<file path="src/rtl/arbiter_lru_n.sv">
// N-requester least-recently-granted arbiter with one-hot grant and binary grant ID.
// Optional grant lock released by done, with an optional hold-timeout watchdog.
module arbiter_lru_n #(
  parameter int N        = 4,
  parameter int IDW      = $clog2(N),
  parameter int LOCK     = 1,
  parameter int MAX_HOLD = 0
) (
  input  logic           clk,
  input  logic           reset,
  input  logic           en,
  input  logic [N-1:0]   req,
  input  logic           done,
  output logic [N-1:0]   gnt,
  output logic           gnt_valid,
  output logic [IDW-1:0] gnt_id,
  output logic           timeout,
  output logic           o_state   // 0 = IDLE, 1 = BUSY
);

  localparam int HCW = (MAX_HOLD > 0) ? $clog2(MAX_HOLD + 1) : 1;

  typedef enum logic {S_IDLE = 1'b0, S_BUSY = 1'b1} state_t;

  state_t         r_state;
  logic [N-1:0]   r_gnt;
  logic           r_gnt_valid;
  logic [IDW-1:0] r_gnt_id;
  logic           r_timeout;
  logic [HCW-1:0] r_hold;
  logic [IDW-1:0] r_ord [N];

  logic           w_found;
  logic [IDW-1:0] w_k;
  logic [IDW-1:0] w_win;
  logic [IDW-1:0] w_ord_next [N];

  // Scan priority list from the top; the winner moves to the tail, the rest close the gap.
  always_comb begin
    w_found = 1'b0;
    w_k     = '0;
    w_win   = '0;
    for (int k = 0; k < N; k++) begin
      if (!w_found && req[r_ord[k]]) begin
        w_found = 1'b1;
        w_k     = IDW'(k);
        w_win   = r_ord[k];
      end
    end
    for (int j = 0; j < N - 1; j++) begin
      if (j >= int'(w_k)) w_ord_next[j] = r_ord[j+1];
      else                w_ord_next[j] = r_ord[j];
    end
    w_ord_next[N-1] = w_found ? w_win : r_ord[N-1];
  end

  always_ff @(posedge clk) begin
    if (reset) begin
      r_state     <= S_IDLE;
      r_gnt       <= '0;
      r_gnt_valid <= 1'b0;
      r_gnt_id    <= '0;
      r_timeout   <= 1'b0;
      r_hold      <= '0;
      for (int i = 0; i < N; i++) r_ord[i] <= IDW'(i);
    end else begin
      r_timeout <= 1'b0;
      case (r_state)
        S_IDLE: begin
          if (en && w_found) begin
            r_gnt       <= {{(N-1){1'b0}}, 1'b1} << w_win;
            r_gnt_valid <= 1'b1;
            r_gnt_id    <= w_win;
            r_state     <= S_BUSY;
            r_hold      <= HCW'(1);
            r_ord       <= w_ord_next;
          end else begin
            r_gnt       <= '0;
            r_gnt_valid <= 1'b0;
            r_gnt_id    <= '0;
          end
        end
        S_BUSY: begin
          // done wins over a coincident watchdog expiry, so timeout stays low then.
          if (LOCK == 0 || done) begin
            r_gnt       <= '0;
            r_gnt_valid <= 1'b0;
            r_gnt_id    <= '0;
            r_state     <= S_IDLE;
          end else if (MAX_HOLD != 0 && r_hold == HCW'(MAX_HOLD)) begin
            r_gnt       <= '0;
            r_gnt_valid <= 1'b0;
            r_gnt_id    <= '0;
            r_state     <= S_IDLE;
            r_timeout   <= 1'b1;
          end else if (r_hold != {HCW{1'b1}}) begin
            r_hold <= r_hold + 1'b1;
          end
        end
        default: r_state <= S_IDLE;
      endcase
    end
  end

  assign gnt       = r_gnt;
  assign gnt_valid = r_gnt_valid;
  assign gnt_id    = r_gnt_id;
  assign timeout   = r_timeout;
  assign o_state   = r_state;

endmodule

</file>
<file path="config.mk">
export PLATFORM = ihp-sg13g2
export DESIGN_NAME = arbiter_lru_n
export DESIGN_NICKNAME = d
export VERILOG_FILES = /design/src/rtl/arbiter_lru_n.sv
export SDC_FILE = /design/constraint.sdc
export NUM_CORES = 1
export LEC_CHECK = 0
export ABC_CLOCK_PERIOD_IN_PS = 3560
export BUFFER_PORTS_ARGS = -buffer_cell sg13g2_buf_4
export CAP_MARGIN = 20
export CORE_MARGIN = 35
export CORE_UTILIZATION = 30
export DETAILED_ROUTE_END_ITERATION = 8
export RECOVER_POWER = 100
export SLEW_MARGIN = 20
export SYNTH_ARGS = -nofsm -noshare
export SYNTH_HDL_FRONTEND = slang
export SYNTH_SLANG_ARGS = --single-unit
</file>
<file path="constraint.sdc">
create_clock -name clk -period 3.56 [get_ports clk]
set_input_delay 0.178 -clock clk [delete_from_list [all_inputs] [get_ports clk]]
set_output_delay 0.178 -clock clk [all_outputs]
set_load 0.01 [all_outputs]
</file>
==> results of run 1 <==
worst max-delay path, cell delays in order, from the launching register on:
cell	delay, ps
sg13g2_dfrbpq_1	240
sg13g2_mux4_1	340
sg13g2_nor3_1	310
sg13g2_inv_2	80
sg13g2_o21ai_1	240
sg13g2_or2_2	190
sg13g2_o21ai_1	70
cells in the mapped netlist:
cell and number:
sg13g2_dfrbpq_1 16, sg13g2_a21oi_1 12, sg13g2_nand2_1 11, sg13g2_o21ai_1 8, sg13g2_mux2_2 6, sg13g2_nand2b_1 6, sg13g2_and2_1 5, sg13g2_nor2_1 5
sg13g2_a22oi_1 3, sg13g2_buf_1 3, sg13g2_inv_1 3, sg13g2_mux2_1 3, sg13g2_mux4_1 3, sg13g2_nand3b_1 3, sg13g2_or2_1 3, sg13g2_a21o_1 2
sg13g2_nand3_1 2, sg13g2_nor2b_1 2, sg13g2_buf_8 1, sg13g2_inv_2 1, sg13g2_nor3_2 1, sg13g2_nor4_1 1, sg13g2_or2_2 1, sg13g2_tiehi 1
sg13g2_tielo 1
per-layer routing:
| metal | global-route usage, % | wire length, microns | vias to the layer above |
|---|---|---|---|
| Metal4 | 0 | 36 | 0 |
| Metal1 | - | - | 425 |
| Metal3 | 3.803 | 1501 | 9 |
| Metal2 | 5.780 | 1943 | 338 |
| Metal5 | 0 | 0 | - |
cell type report:
| class | count | area share, % |
|---|---|---|
| clock buffers | 5 | 3.521 |
| inverters | 4 | 1.144 |
| multi-input cells | 77 | 42.52 |
| flip-flops and latches | 16 | 38.03 |
| tie cells | 17 | 5.986 |
| repair buffers | 18 | 8.803 |
sequential cells by signal (all words and copies together), names as in the netlist:
signal	flops
gnt	4
gnt_id	2
gnt_valid	1
o_state	1
r_ord	8
cells in the final DEF, fill, tap and decap left out:
master	Yosys	layout
sg13g2_a21o_1	2	2
sg13g2_a21oi_1	12	12
sg13g2_a22oi_1	3	3
sg13g2_and2_1	5	5
sg13g2_buf_1	3	11
sg13g2_buf_4	0	12
sg13g2_dfrbpq_1	16	16
sg13g2_inv_1	3	3
sg13g2_inv_2	1	1
sg13g2_mux2_1	3	3
sg13g2_mux2_2	6	6
sg13g2_mux4_1	3	3
sg13g2_nand2_1	11	11
sg13g2_nand2b_1	6	6
sg13g2_nand3_1	2	2
sg13g2_nand3b_1	3	3
sg13g2_nor2_1	5	5
sg13g2_nor2b_1	2	2
sg13g2_nor3_1	0	1
sg13g2_nor4_1	1	1
sg13g2_o21ai_1	8	8
sg13g2_or2_1	3	3
sg13g2_or2_2	1	1
sg13g2_tiehi	1	16
sg13g2_tielo	1	1
kinds of logic (layout without fill, tap and decap cells):
group	count (synthesis)	count (layout)	synth area share [%]
and+or+nand+nor	40	40	20.31
DFF	16	16	44.77
other	2	17	0.8291
buffers and inverters	8	27	3.938
muxes	12	12	16.48
AOI/OAI and AO/OA	25	25	13.67
per-stage QoR:
| step | power (W) | worst slack (ps) | util, % | hold slack, ps | instance area, sq um |
|---|---|---|---|---|---|
| after global routing | 0.0004490 | 1830 | 37.60 | 138.9 | 2061 |
| after global placement | 0.0003412 | 2092 | 37.47 | 288.8 | 2054 |
| after floorplan | 0.0003191 | 2279 | - | 296.4 | 1860 |
| after detailed placement | 0.0003430 | 2013 | 37.47 | 300.3 | 2054 |
| after CTS | 0.0004368 | 2087 | 38.80 | 140.5 | 2126 |
| final | 0.0004291 | 1967 | 37.60 | 149.0 | 2061 |
how the worst max path moves through the flow:
stage	from	end	depth (start not counted)
3_5_place_dp	req[3]	gnt[1]	8
4_1_cts	r_ord[6]	gnt[3]	6
6_report	r_ord[6]	gnt[3]	6
3_3_place_gp	req[3]	gnt[1]	8
2_1_floorplan	r_ord[6]	gnt[1]	6
5_1_grt	r_ord[6]	gnt[3]	6
power by group through the flow:
stage	clock [W]	combinational, W	sequential, W
finish	0.0000926	0.0000689	0.000268
global placement	0	0.0000711	0.000270
detailed placement	0	0.0000729	0.000270
global route	0.000104	0.0000766	0.000269
floorplan	0	0.0000507	0.000268
CTS	0.0000955	0.0000734	0.000268
==> Flow_metrics.wiki, run 1 <==
{| class="wikitable"
! Metric !! Value
|-
| Status || completed
|-
| Transition time of the tightest slew-check pin || 322.7 ps
|-
| Cell at the root of the clock tree || sg13g2_buf_4
|-
| Maxcap violations || 0
|-
| Count of placed standard cells in the final layout, fillers left out || 137
|-
| Number of cells after detailed placement || approximately 130
|-
| Count of standard-cell rows || 19
|-
| Remaining Overflow, GRT || 0
|-
| Initial Util || around a third
|-
| Top fanout value on the critical path || 8
|-
| Share of layout cells above drive strength 1 || 14.60%
|-
| Cells after Synth || 103
|-
| Combinational group share of total power || 16.1%
|-
| Static leakage || 219.0 nW
|-
| Final net count || 147
|-
| Post-detailed-route DRC marker count || 0
|-
| Largest net degree at the start of global routing || 9
|-
| Height of the die || ~150 microns
|-
| Worst reg2reg setup slack || 1970 ps
|-
| Clock Latency Late Sink || 180 ps
|-
| Number of DRC markers in iteration 0 || 20
|-
| Hold buffer count at CTS || 0
|-
| Number of cells on the worst hold path || 2
|-
| Power density of the placed cells || approximately 210 nW/um^2
|-
| Number of antenna violations at the first check in global routing || 0
|-
| Number of different library cells in the post-synthesis netlist || 25
|-
| Number of max-slew violations in the final report || 0
|-
| Synth Area per Inst || approximately 17 sq um
|-
| Routed len/inst || roughly 25 microns
|-
| Crit path arrival time || 1660 ps
|-
| Classification of the worst setup path || flip-flop to flip-flop
|-
| Die width || 146.4 microns
|-
| Endpoint with the worst hold slack || gnt_id[0]
|-
| Post-CTS setup buffer count || 0
|-
| Total negative setup slack || 0 ps
|-
| Pins over their fanout limit || 0
|-
| Cell area after synthesis || 1751 sq um
|-
| Antenna-violating nets left || 0
|-
| Yosys reg bits || 16
|-
| Area growth from synthesis to layout || 17.72%
|-
| N_diodes || 0
|-
| TritonCTS Buffers || 5
|-
| Depth of the CTS H-tree || 2
|-
| CP startpoint kind || flip-flop
|-
| Sequential fraction of design power || 62.4%
|-
| Pre-Repair DR Iteration Count || 4
|-
| Reg area || 783.8 sq um
|-
| Placed wire-length estimate after detailed placement || 2766 microns
|-
| Vias after detailed routing || 772
|-
| Capturing point of the worst reg2reg path || gnt[3]
|-
| Hold Startpoint || reset
|-
| Clock tree from TritonCTS || done
|-
| Highest Clock Rate || 0.6276 GHz
|-
| Sequential cell area fraction in the yosys report || between 40 and 50%
|-
| Setup skew after layout || ~3.6 ps
|-
| FF-to-FF Start || r_ord[6]
|-
| Global-route usage over all layers || 2.346%
|-
| Area leader, netlist || sg13g2_dfrbpq_1
|-
| RSZ-0062 raised after global routing || false
|-
| Core region area || 5481 sq um
|-
| Count of port buffers added during placement || 15
|-
| Power dissipated by switching net loads || 0.00008482 W
|-
| Routed vias/inst || 5.635
|-
| Post-layout minimum cycle time || between 1500 and 2000 ps
|-
| Top-level I/O count || 17
|-
| # clock sinks || 16
|-
| Relative slew margins || slightly below 90%
|-
| Worst IR Drop VDD || 2.397 mV
|-
| Proportion of total power due to net switching || slightly below 20%
|-
| Worst hold-check path type || primary input to flip-flop
|-
| Top post-synthesis cells by area || sg13g2_dfrbpq_1 (45%), sg13g2_mux2_2 (6.8%), sg13g2_mux4_1 (6.5%)
|-
| Clock tree buffer depth || 2
|-
| Type of element capturing the critical path || flip-flop
|-
| Critical path data required time || 3620 ps
|-
| Count of endpoints failing setup in the final report || 0
|-
| Multi-input gate area in the final layout || between 800 and 900 sq um
|-
| Vias in the first global route || 878
|-
| Tapcell count || 0
|-
| Depth of the worst register-to-register path || 6
|-
| Post-route fraction of the period consumed by the critical path || between 40% and 50%
|-
| Synth top area share || between 40 and 50%
|-
| Area of the die || 21430 sq um
|-
| Clock network power share || 21.6%
|-
| Clock-pin slew on the worst setup and hold paths || 40 ps
|-
| Final Hold Violating Endpoints || 0
|-
| Total wirelength of the detailed-routed design || 3481 microns
|-
| Yosys warning total || 1
|-
| Internal power of the cells || between 0.0003 and 0.0004 W
|-
| Filler Cells Inserted || 367
|-
| Number of resized instances in the post-cts repair step || 0
|-
| GPL Wtd Cong || 0.4879
|-
| Global-route wire length before repair || about 5600 microns
|}
Power figures use the tool's default switching activity.
==> run 2, diff against run 1 <==
Settings changed: ABC_CLOCK_PERIOD_IN_PS 3560 to 1300.
Clock period 3.56 ns to 1.3 ns, I/O delays scaled along.
==> Flow_metrics.wiki, run 2 (same netlist as run 1, synthesis figures left out) <==
{| class="wikitable"
! Metric !! Value
|-
| Antenna-violating nets left || 0 (unchanged)
|-
| Post-route fraction of the period consumed by the critical path || 92.95% (+48 points)
|-
| Final Power || 0.001195 W (+180%)
|-
| Worst hold-check path type || primary input to flip-flop
|-
| Count of endpoints failing setup in the final report || 0 (unchanged)
|-
| Clock-pin slew on the worst setup and hold paths || 40 ps (about the same)
|-
| RSZ-0062 raised after global routing || false
|-
| Total wirelength of the detailed-routed design || 3598 microns (+3.4%)
|-
| Fin worst setup slack || 91.65 ps (-1875 ps)
|-
| TritonCTS Buffers || 5 (unchanged)
|-
| Count of standard-cell rows || 19 (unchanged)
|-
| CP startpoint kind || flip-flop
|-
| Register with the most flip-flops || r_ord
|-
| Filler Cells Inserted || 359 (-2.2%)
|-
| Tapcell count || 0 (unchanged)
|-
| Initial Util || 31.94% (unchanged)
|-
| Die width || 146.4 microns (unchanged)
|-
| Share of layout cells above drive strength 1 || 18.62% (+4.0 points)
|-
| Depth of the CTS H-tree || 2 (unchanged)
|-
| Core region area || 5481 sq um (unchanged)
|-
| Post-detailed-route DRC marker count || 0 (unchanged)
|-
| Maxcap violations || 0 (unchanged)
|-
| Pins over their fanout limit || 0 (unchanged)
|-
| Number of max-slew violations in the final report || 0 (unchanged)
|-
| Area growth from synthesis to layout || 22.59%
|-
| Setup skew after layout || 2.550 ps (-1.055 ps)
|-
| Routed len/inst || 24.81 microns (-2.3%)
|-
| Remaining Overflow, GRT || 0 (unchanged)
|-
| Transition time of the tightest slew-check pin || 221.5 ps (-101.2 ps)
|-
| Post-place setup slack || 40.65 ps (-1972 ps)
|-
| Vias in the first global route || 853 (-2.8%)
|-
| Clock Latency Late Sink || 180 ps (about the same)
|-
| Clock tree buffer depth || 2 (unchanged)
|-
| Vias after detailed routing || 821 (+6.3%)
|-
| Most frequent standard cell in the layout excluding fill and tap cells || sg13g2_buf_1
|-
| Post-layout minimum cycle time || 1208 ps (-385.1 ps)
|-
| Cell at the root of the clock tree || sg13g2_buf_4
|-
| Hold buffer count at CTS || 0 (unchanged)
|-
| # clock sinks || 16 (unchanged)
|-
| Worst IR Drop VDD || 4.949 mV (+110%)
|-
| Number of DRC markers in iteration 0 || 28 (+40%)
|-
| Count of port buffers added during placement || 15 (unchanged)
|-
| Top fanout value on the critical path || 5 (-3)
|-
| Routed vias/inst || 5.662 (+0.48%)
|-
| Placed wire-length estimate after detailed placement || 2896 microns (+4.7%)
|-
| Final net count || 155 (+5.4%)
|-
| N_diodes || 0 (unchanged)
|-
| GPL Wtd Cong || 0.4864 (-0.31%)
|-
| Highest Clock Rate || 0.8276 GHz (+32%)
|-
| Crit path arrival time || 1260 ps (-400 ps)
|-
| Total negative setup slack || 0 ps (unchanged)
|-
| Largest register FFs || 8 (unchanged)
|-
| Relative slew margins || 91.17% (+4.0 points)
|-
| Area of the die || 21430 sq um (unchanged)
|-
| Number of antenna violations at the first check in global routing || 0 (unchanged)
|-
| Global-route wire length before repair || 5565 microns (-1.4%)
|-
| Clock tree from TritonCTS || done
|-
| Height of the die || 146.4 microns (unchanged)
|-
| Status || completed
|-
| Commonest cells after routing, fill and taps aside || sg13g2_buf_1 (17), sg13g2_tiehi (16), sg13g2_dfrbpq_1 (13)
|-
| Pre-Repair DR Iteration Count || 4 (unchanged)
|-
| Top-level I/O count || 17 (unchanged)
|-
| Classification of the worst setup path || flip-flop to flip-flop
|-
| Largest net degree at the start of global routing || 9 (unchanged)
|-
| Static leakage || 214.9 nW (-1.9%)
|-
| Global-route usage over all layers || 2.324% (-0.023 points)
|-
| Critical path data required time || 1350 ps (-2270 ps)
|-
| Final Hold Violating Endpoints || 0 (unchanged)
|-
| Type of element capturing the critical path || flip-flop
|-
| Power density of the placed cells || 556.7 nW/um^2 (+170%)
|}
-- run 2: changes by cell type in the layout (fill, tap and decap cells not counted), sizes merged --
cell	change
buf	+8
-- run 2: final cells by class --
cell class | instances | area (sq um) | area share [%]
repair buffers | 26 | 243.1 | 11.33
clock buffers | 5 | 72.58 | 3.381
multi-input cells | 77 | 894.5 | 41.67
inverters | 4 | 23.59 | 1.099
tie cells | 17 | 123.4 | 5.748
flip-flops and latches | 16 | 789.3 | 36.77
-- run 2: timing repair --
item                       CTS  global route
setup buffers                0             2
setup endpoints to repair    0             9
gates resized for setup      0             6
-- run 2: worst max-delay path, stage by stage (launching register included) --
cell,delay [ps]
sg13g2_dfrbpq_2,220
sg13g2_mux4_1,250
sg13g2_nor3_2,140
sg13g2_buf_1,130
sg13g2_a22oi_1,80
sg13g2_or2_2,170
sg13g2_o21ai_1,100
-- run 2: per-stage QoR --
| stage | area [sq um] | cells | hold WS (ps) | util [%] |
|---|---|---|---|---|
| finish | 2146 | 145 | 36.97 | 39.16 |
| global route | 2146 | 145 | 29.87 | 39.16 |
| CTS | 2170 | 143 | 31.64 | 39.59 |
| detailed placement | 2097 | 138 | 227.9 | 38.27 |
| global placement | 2097 | 138 | 227.0 | 38.27 |
| floorplan | 1860 | 118 | 218.4 | - |
-- run 2: metal layers --
metal   vias to the layer above  global-route usage, %  routed length (microns)
Metal1                      440                      -                        -
Metal2                      360                  5.658                     1916
Metal3                       21                  3.819                     1602
Metal4                        0                      0                       79
Metal5                        -                      0                        0
-- run 2: path summary, 6_finish.rpt --
check                 from      end  slack [ps]  cells after the start
setup / recovery  r_ord[2]   gnt[1]          90                      6
hold reg to reg     gnt[3]   gnt[3]         300                      2
setup reg to reg  r_ord[2]   gnt[1]          90                      6
hold / removal       reset  o_state          40                      2
-- run 2: power breakdown --
group	switching, W	internal (W)
Clock	0.000112	0.000141
Sequential	0.0000252	0.000706
Combinational	0.000103	0.000108
==> run 3, diff against run 2 <==
Settings changed: ABC_CLOCK_PERIOD_IN_PS 1300 to 1500, MAX_ROUTING_LAYER set to Metal4.
Clock period 1.3 ns to 1.5 ns, I/O delays scaled along.
==> Flow_metrics.wiki, run 3 (same netlist as run 1, synthesis figures left out) <==
{| class="wikitable"
! Metric !! Value
|-
| GPL Wtd Cong || 0.5986 (+23%)
|-
| Clock tree from TritonCTS || done
|-
| Area growth from synthesis to layout || 18.55%
|-
| Filler Cells Inserted || 365 (+1.7%)
|-
| Largest register FFs || 8 (unchanged)
|-
| Share of layout cells above drive strength 1 || 15.22% (-3.4 points)
|-
| Cell at the root of the clock tree || sg13g2_buf_4
|-
| Number of cells after detailed placement || 133 (-3.6%)
|-
| Maxcap violations || 0 (unchanged)
|-
| Combinational group share of total power || 16.2% (-1.5 points)
|-
| Vias in the first global route || 883 (+3.5%)
|-
| Post-CTS setup buffer count || 0 (unchanged)
|-
| Global-route usage over all layers || 3.186% (+0.86 points)
|-
| Hold buffer count at CTS || 0 (unchanged)
|-
| Count of cell instances traversed by the critical path || 6 (unchanged)
|-
| Count of placed standard cells in the final layout, fillers left out || 138 (-4.8%)
|-
| Most common cell type on the critical path || sg13g2_o21ai_1
|-
| Post-place setup slack || 114.5 ps (+73.80 ps)
|-
| Post-detailed-route DRC marker count || 0 (unchanged)
|-
| Worst-path cell chain || mux4_1, nor3_2, inv_2, o21ai_1, or2_2, o21ai_1
|-
| Sum of buffers and inverters on the critical path || 1 (unchanged)
|-
| Count of endpoints failing setup in the final report || 0 (unchanged)
|-
| Transition time of the tightest slew-check pin || 269.5 ps (+48.00 ps)
|-
| Sequential fraction of design power || 62.1% (+0.9 points)
|-
| Number of DRC markers in iteration 0 || 14 (-50%)
|-
| Classification of the worst setup path || flip-flop to flip-flop
|-
| Type of element capturing the critical path || flip-flop
|-
| Total wirelength of the detailed-routed design || 3475 microns (-3.4%)
|-
| Final Hold Violating Endpoints || 0 (unchanged)
|-
| Area of the die || 21430 sq um (unchanged)
|-
| Proportion of total power due to net switching || 19.99% (-0.059 points)
|-
| Commonest cells after routing, fill and taps aside || sg13g2_dfrbpq_1 (16), sg13g2_tiehi (16), sg13g2_a21oi_1 (12), sg13g2_buf_4 (12), sg13g2_buf_1 (12)
|-
| Highest Clock Rate || 0.7020 GHz (-15%)
|-
| Hold Startpoint || reset
|-
| Post-route fraction of the period consumed by the critical path || 94.97% (+2.0 points)
|-
| Number of antenna violations at the first check in global routing || 0 (unchanged)
|-
| Core region area || 5481 sq um (unchanged)
|-
| TritonCTS Buffers || 5 (unchanged)
|-
| Internal power of the cells || 0.0008175 W (-14%)
|-
| Number of max-slew violations in the final report || 0 (unchanged)
|-
| Critical path data required time || 1560 ps (+210 ps)
|-
| Worst hold-check path type || primary input to flip-flop
|-
| Tapcell count || 0 (unchanged)
|-
| Fin worst setup slack || 75.45 ps (-16.20 ps)
|-
| Core occupancy in the finished layout || 37.87% (-1.3 points)
|-
| Power dissipated by switching net loads || 0.0002043 W (-15%)
|-
| Count of port buffers added during placement || 15 (unchanged)
|-
| Total negative setup slack || 0 ps (unchanged)
|-
| Placed wire-length estimate after detailed placement || 2772 microns (-4.3%)
|-
| Clock-pin slew on the worst setup and hold paths || 40 ps (about the same)
|-
| Largest net degree at the start of global routing || 9 (unchanged)
|-
| Capturing point of the worst reg2reg path || gnt[3]
|-
| Depth of the worst register-to-register path || 6 (unchanged)
|-
| Die width || 146.4 microns (unchanged)
|-
| CP startpoint || r_ord[6]
|-
| FF-to-FF Start || r_ord[6]
|-
| Clock tree buffer depth || 2 (unchanged)
|-
| Status || completed
|-
| Remaining Overflow, GRT || 0 (unchanged)
|-
| Count of standard-cell rows || 19 (unchanged)
|-
| Height of the die || 146.4 microns (unchanged)
|-
| Global-route wire length before repair || 5536 microns (-0.52%)
|-
| Depth of the CTS H-tree || 2 (unchanged)
|-
| Register with the most flip-flops || r_ord
|-
| Routed vias/inst || 5.594 (-1.2%)
|-
| Static leakage || 219.6 nW (+2.2%)
|-
| Worst IR Drop VDD || 2.306 mV (-53%)
|-
| Largest stage delay on the critical path || 350 ps (+100 ps)
|-
| Initial Util || 31.94% (unchanged)
|-
| Worst reg2reg setup slack || 80 ps (-20 ps)
|-
| Crit path arrival time || 1480 ps (+220 ps)
|-
| Number of resized instances in the post-cts repair step || 0 (unchanged)
|-
| Top-level I/O count || 17 (unchanged)
|-
| N_diodes || 0 (unchanged)
|-
| Routed len/inst || 25.18 microns (+1.5%)
|-
| Antenna-violating nets left || 0 (unchanged)
|-
| Final net count || 148 (-4.5%)
|-
| Power density of the placed cells || 492.4 nW/um^2 (-12%)
|-
| CP startpoint kind || flip-flop
|-
| Post-layout minimum cycle time || 1425 ps (+216.2 ps)
|-
| Vias after detailed routing || 772 (-6.0%)
|-
| Clock network power share || 21.7% (+0.6 points)
|-
| # clock sinks || 16 (unchanged)
|-
| Timing endpoint of the critical path || gnt[3]
|-
| RSZ-0062 raised after global routing || false
|-
| Standard cell with the maximum stage delay on the critical path || sg13g2_mux4_1
|-
| Pins over their fanout limit || 0 (unchanged)
|-
| Setup skew after layout || 5.495 ps (+2.945 ps)
|-
| Pre-Repair DR Iteration Count || 4 (unchanged)
|-
| Clock Latency Late Sink || 180 ps (about the same)
|-
| Delay-heaviest family, CP || simple AND/OR/NAND/NOR gates
|-
| Top fanout value on the critical path || 8 (+3)
|-
| Relative slew margins || 89.25% (-1.9 points)
|}
-- run 3: cell count changes in the layout (fill, tap and decap cells not counted), sizes merged --
| cell | change |
|---|---|
| buf | -7 |
-- run 3: how the worst min path moves through the flow --
stage | endpoint | slack (ps) | cells past startpoint
3_5_place_dp | o_state | 220 | 2
5_1_grt | o_state | 30 | 2
3_3_place_gp | o_state | 220 | 2
2_1_floorplan | o_state | 230 | 2
4_1_cts | o_state | 30 | 2
6_report | o_state | 40 | 2
-- run 3: worst register-to-register path: stages (launching register included) --
cell and delay (ps):
sg13g2_dfrbpq_1 240, sg13g2_mux4_1 350, sg13g2_nor3_2 210, sg13g2_inv_2 60, sg13g2_o21ai_1 200, sg13g2_or2_2 170, sg13g2_o21ai_1 80
-- run 3: metal layers --
| layer | wire length (microns) | GRT usage, % | vias up |
|---|---|---|---|
| Metal1 | - | - | 428 |
| Metal5 | 0 | - | - |
| Metal4 | 34 | 0 | 0 |
| Metal2 | 1814 | 5.147 | 340 |
| Metal3 | 1626 | 4.161 | 4 |
-- run 3: cell type report --
cell class                      instances  area, sq um  share of cell area (%)
Clock buffer                            5        72.58                   3.497
Inverter                                4        23.59                   1.136
Multi-Input combinational cell         77        883.6                   42.57
Sequential cell                        16        783.8                   37.76
Tie cell                               17        123.4                   5.944
Timing Repair Buffer                   19        188.7                   9.091
-- run 3: power groups by stage --
stage	Combinational (W)	Clock [W]	Sequential, W
6_report	0.000165	0.000222	0.000635
5_1_grt	0.000183	0.000251	0.000637
4_1_cts	0.000174	0.000232	0.000635
3_5_place_dp	0.000174	0	0.000641
3_3_place_gp	0.000171	0	0.000640
2_1_floorplan	0.000120	0	0.000637
-- run 3: stage by stage --
step	power (W)	hold slack, ps	cell area (sq um)
CTS	0.001041	30.24	2134
global route	0.001071	28.05	2076
global placement	0.0008108	221.9	2061
finish	0.001022	35.08	2076
floorplan	0.0007574	228.4	1860
detailed placement	0.0008148	225.0	2061
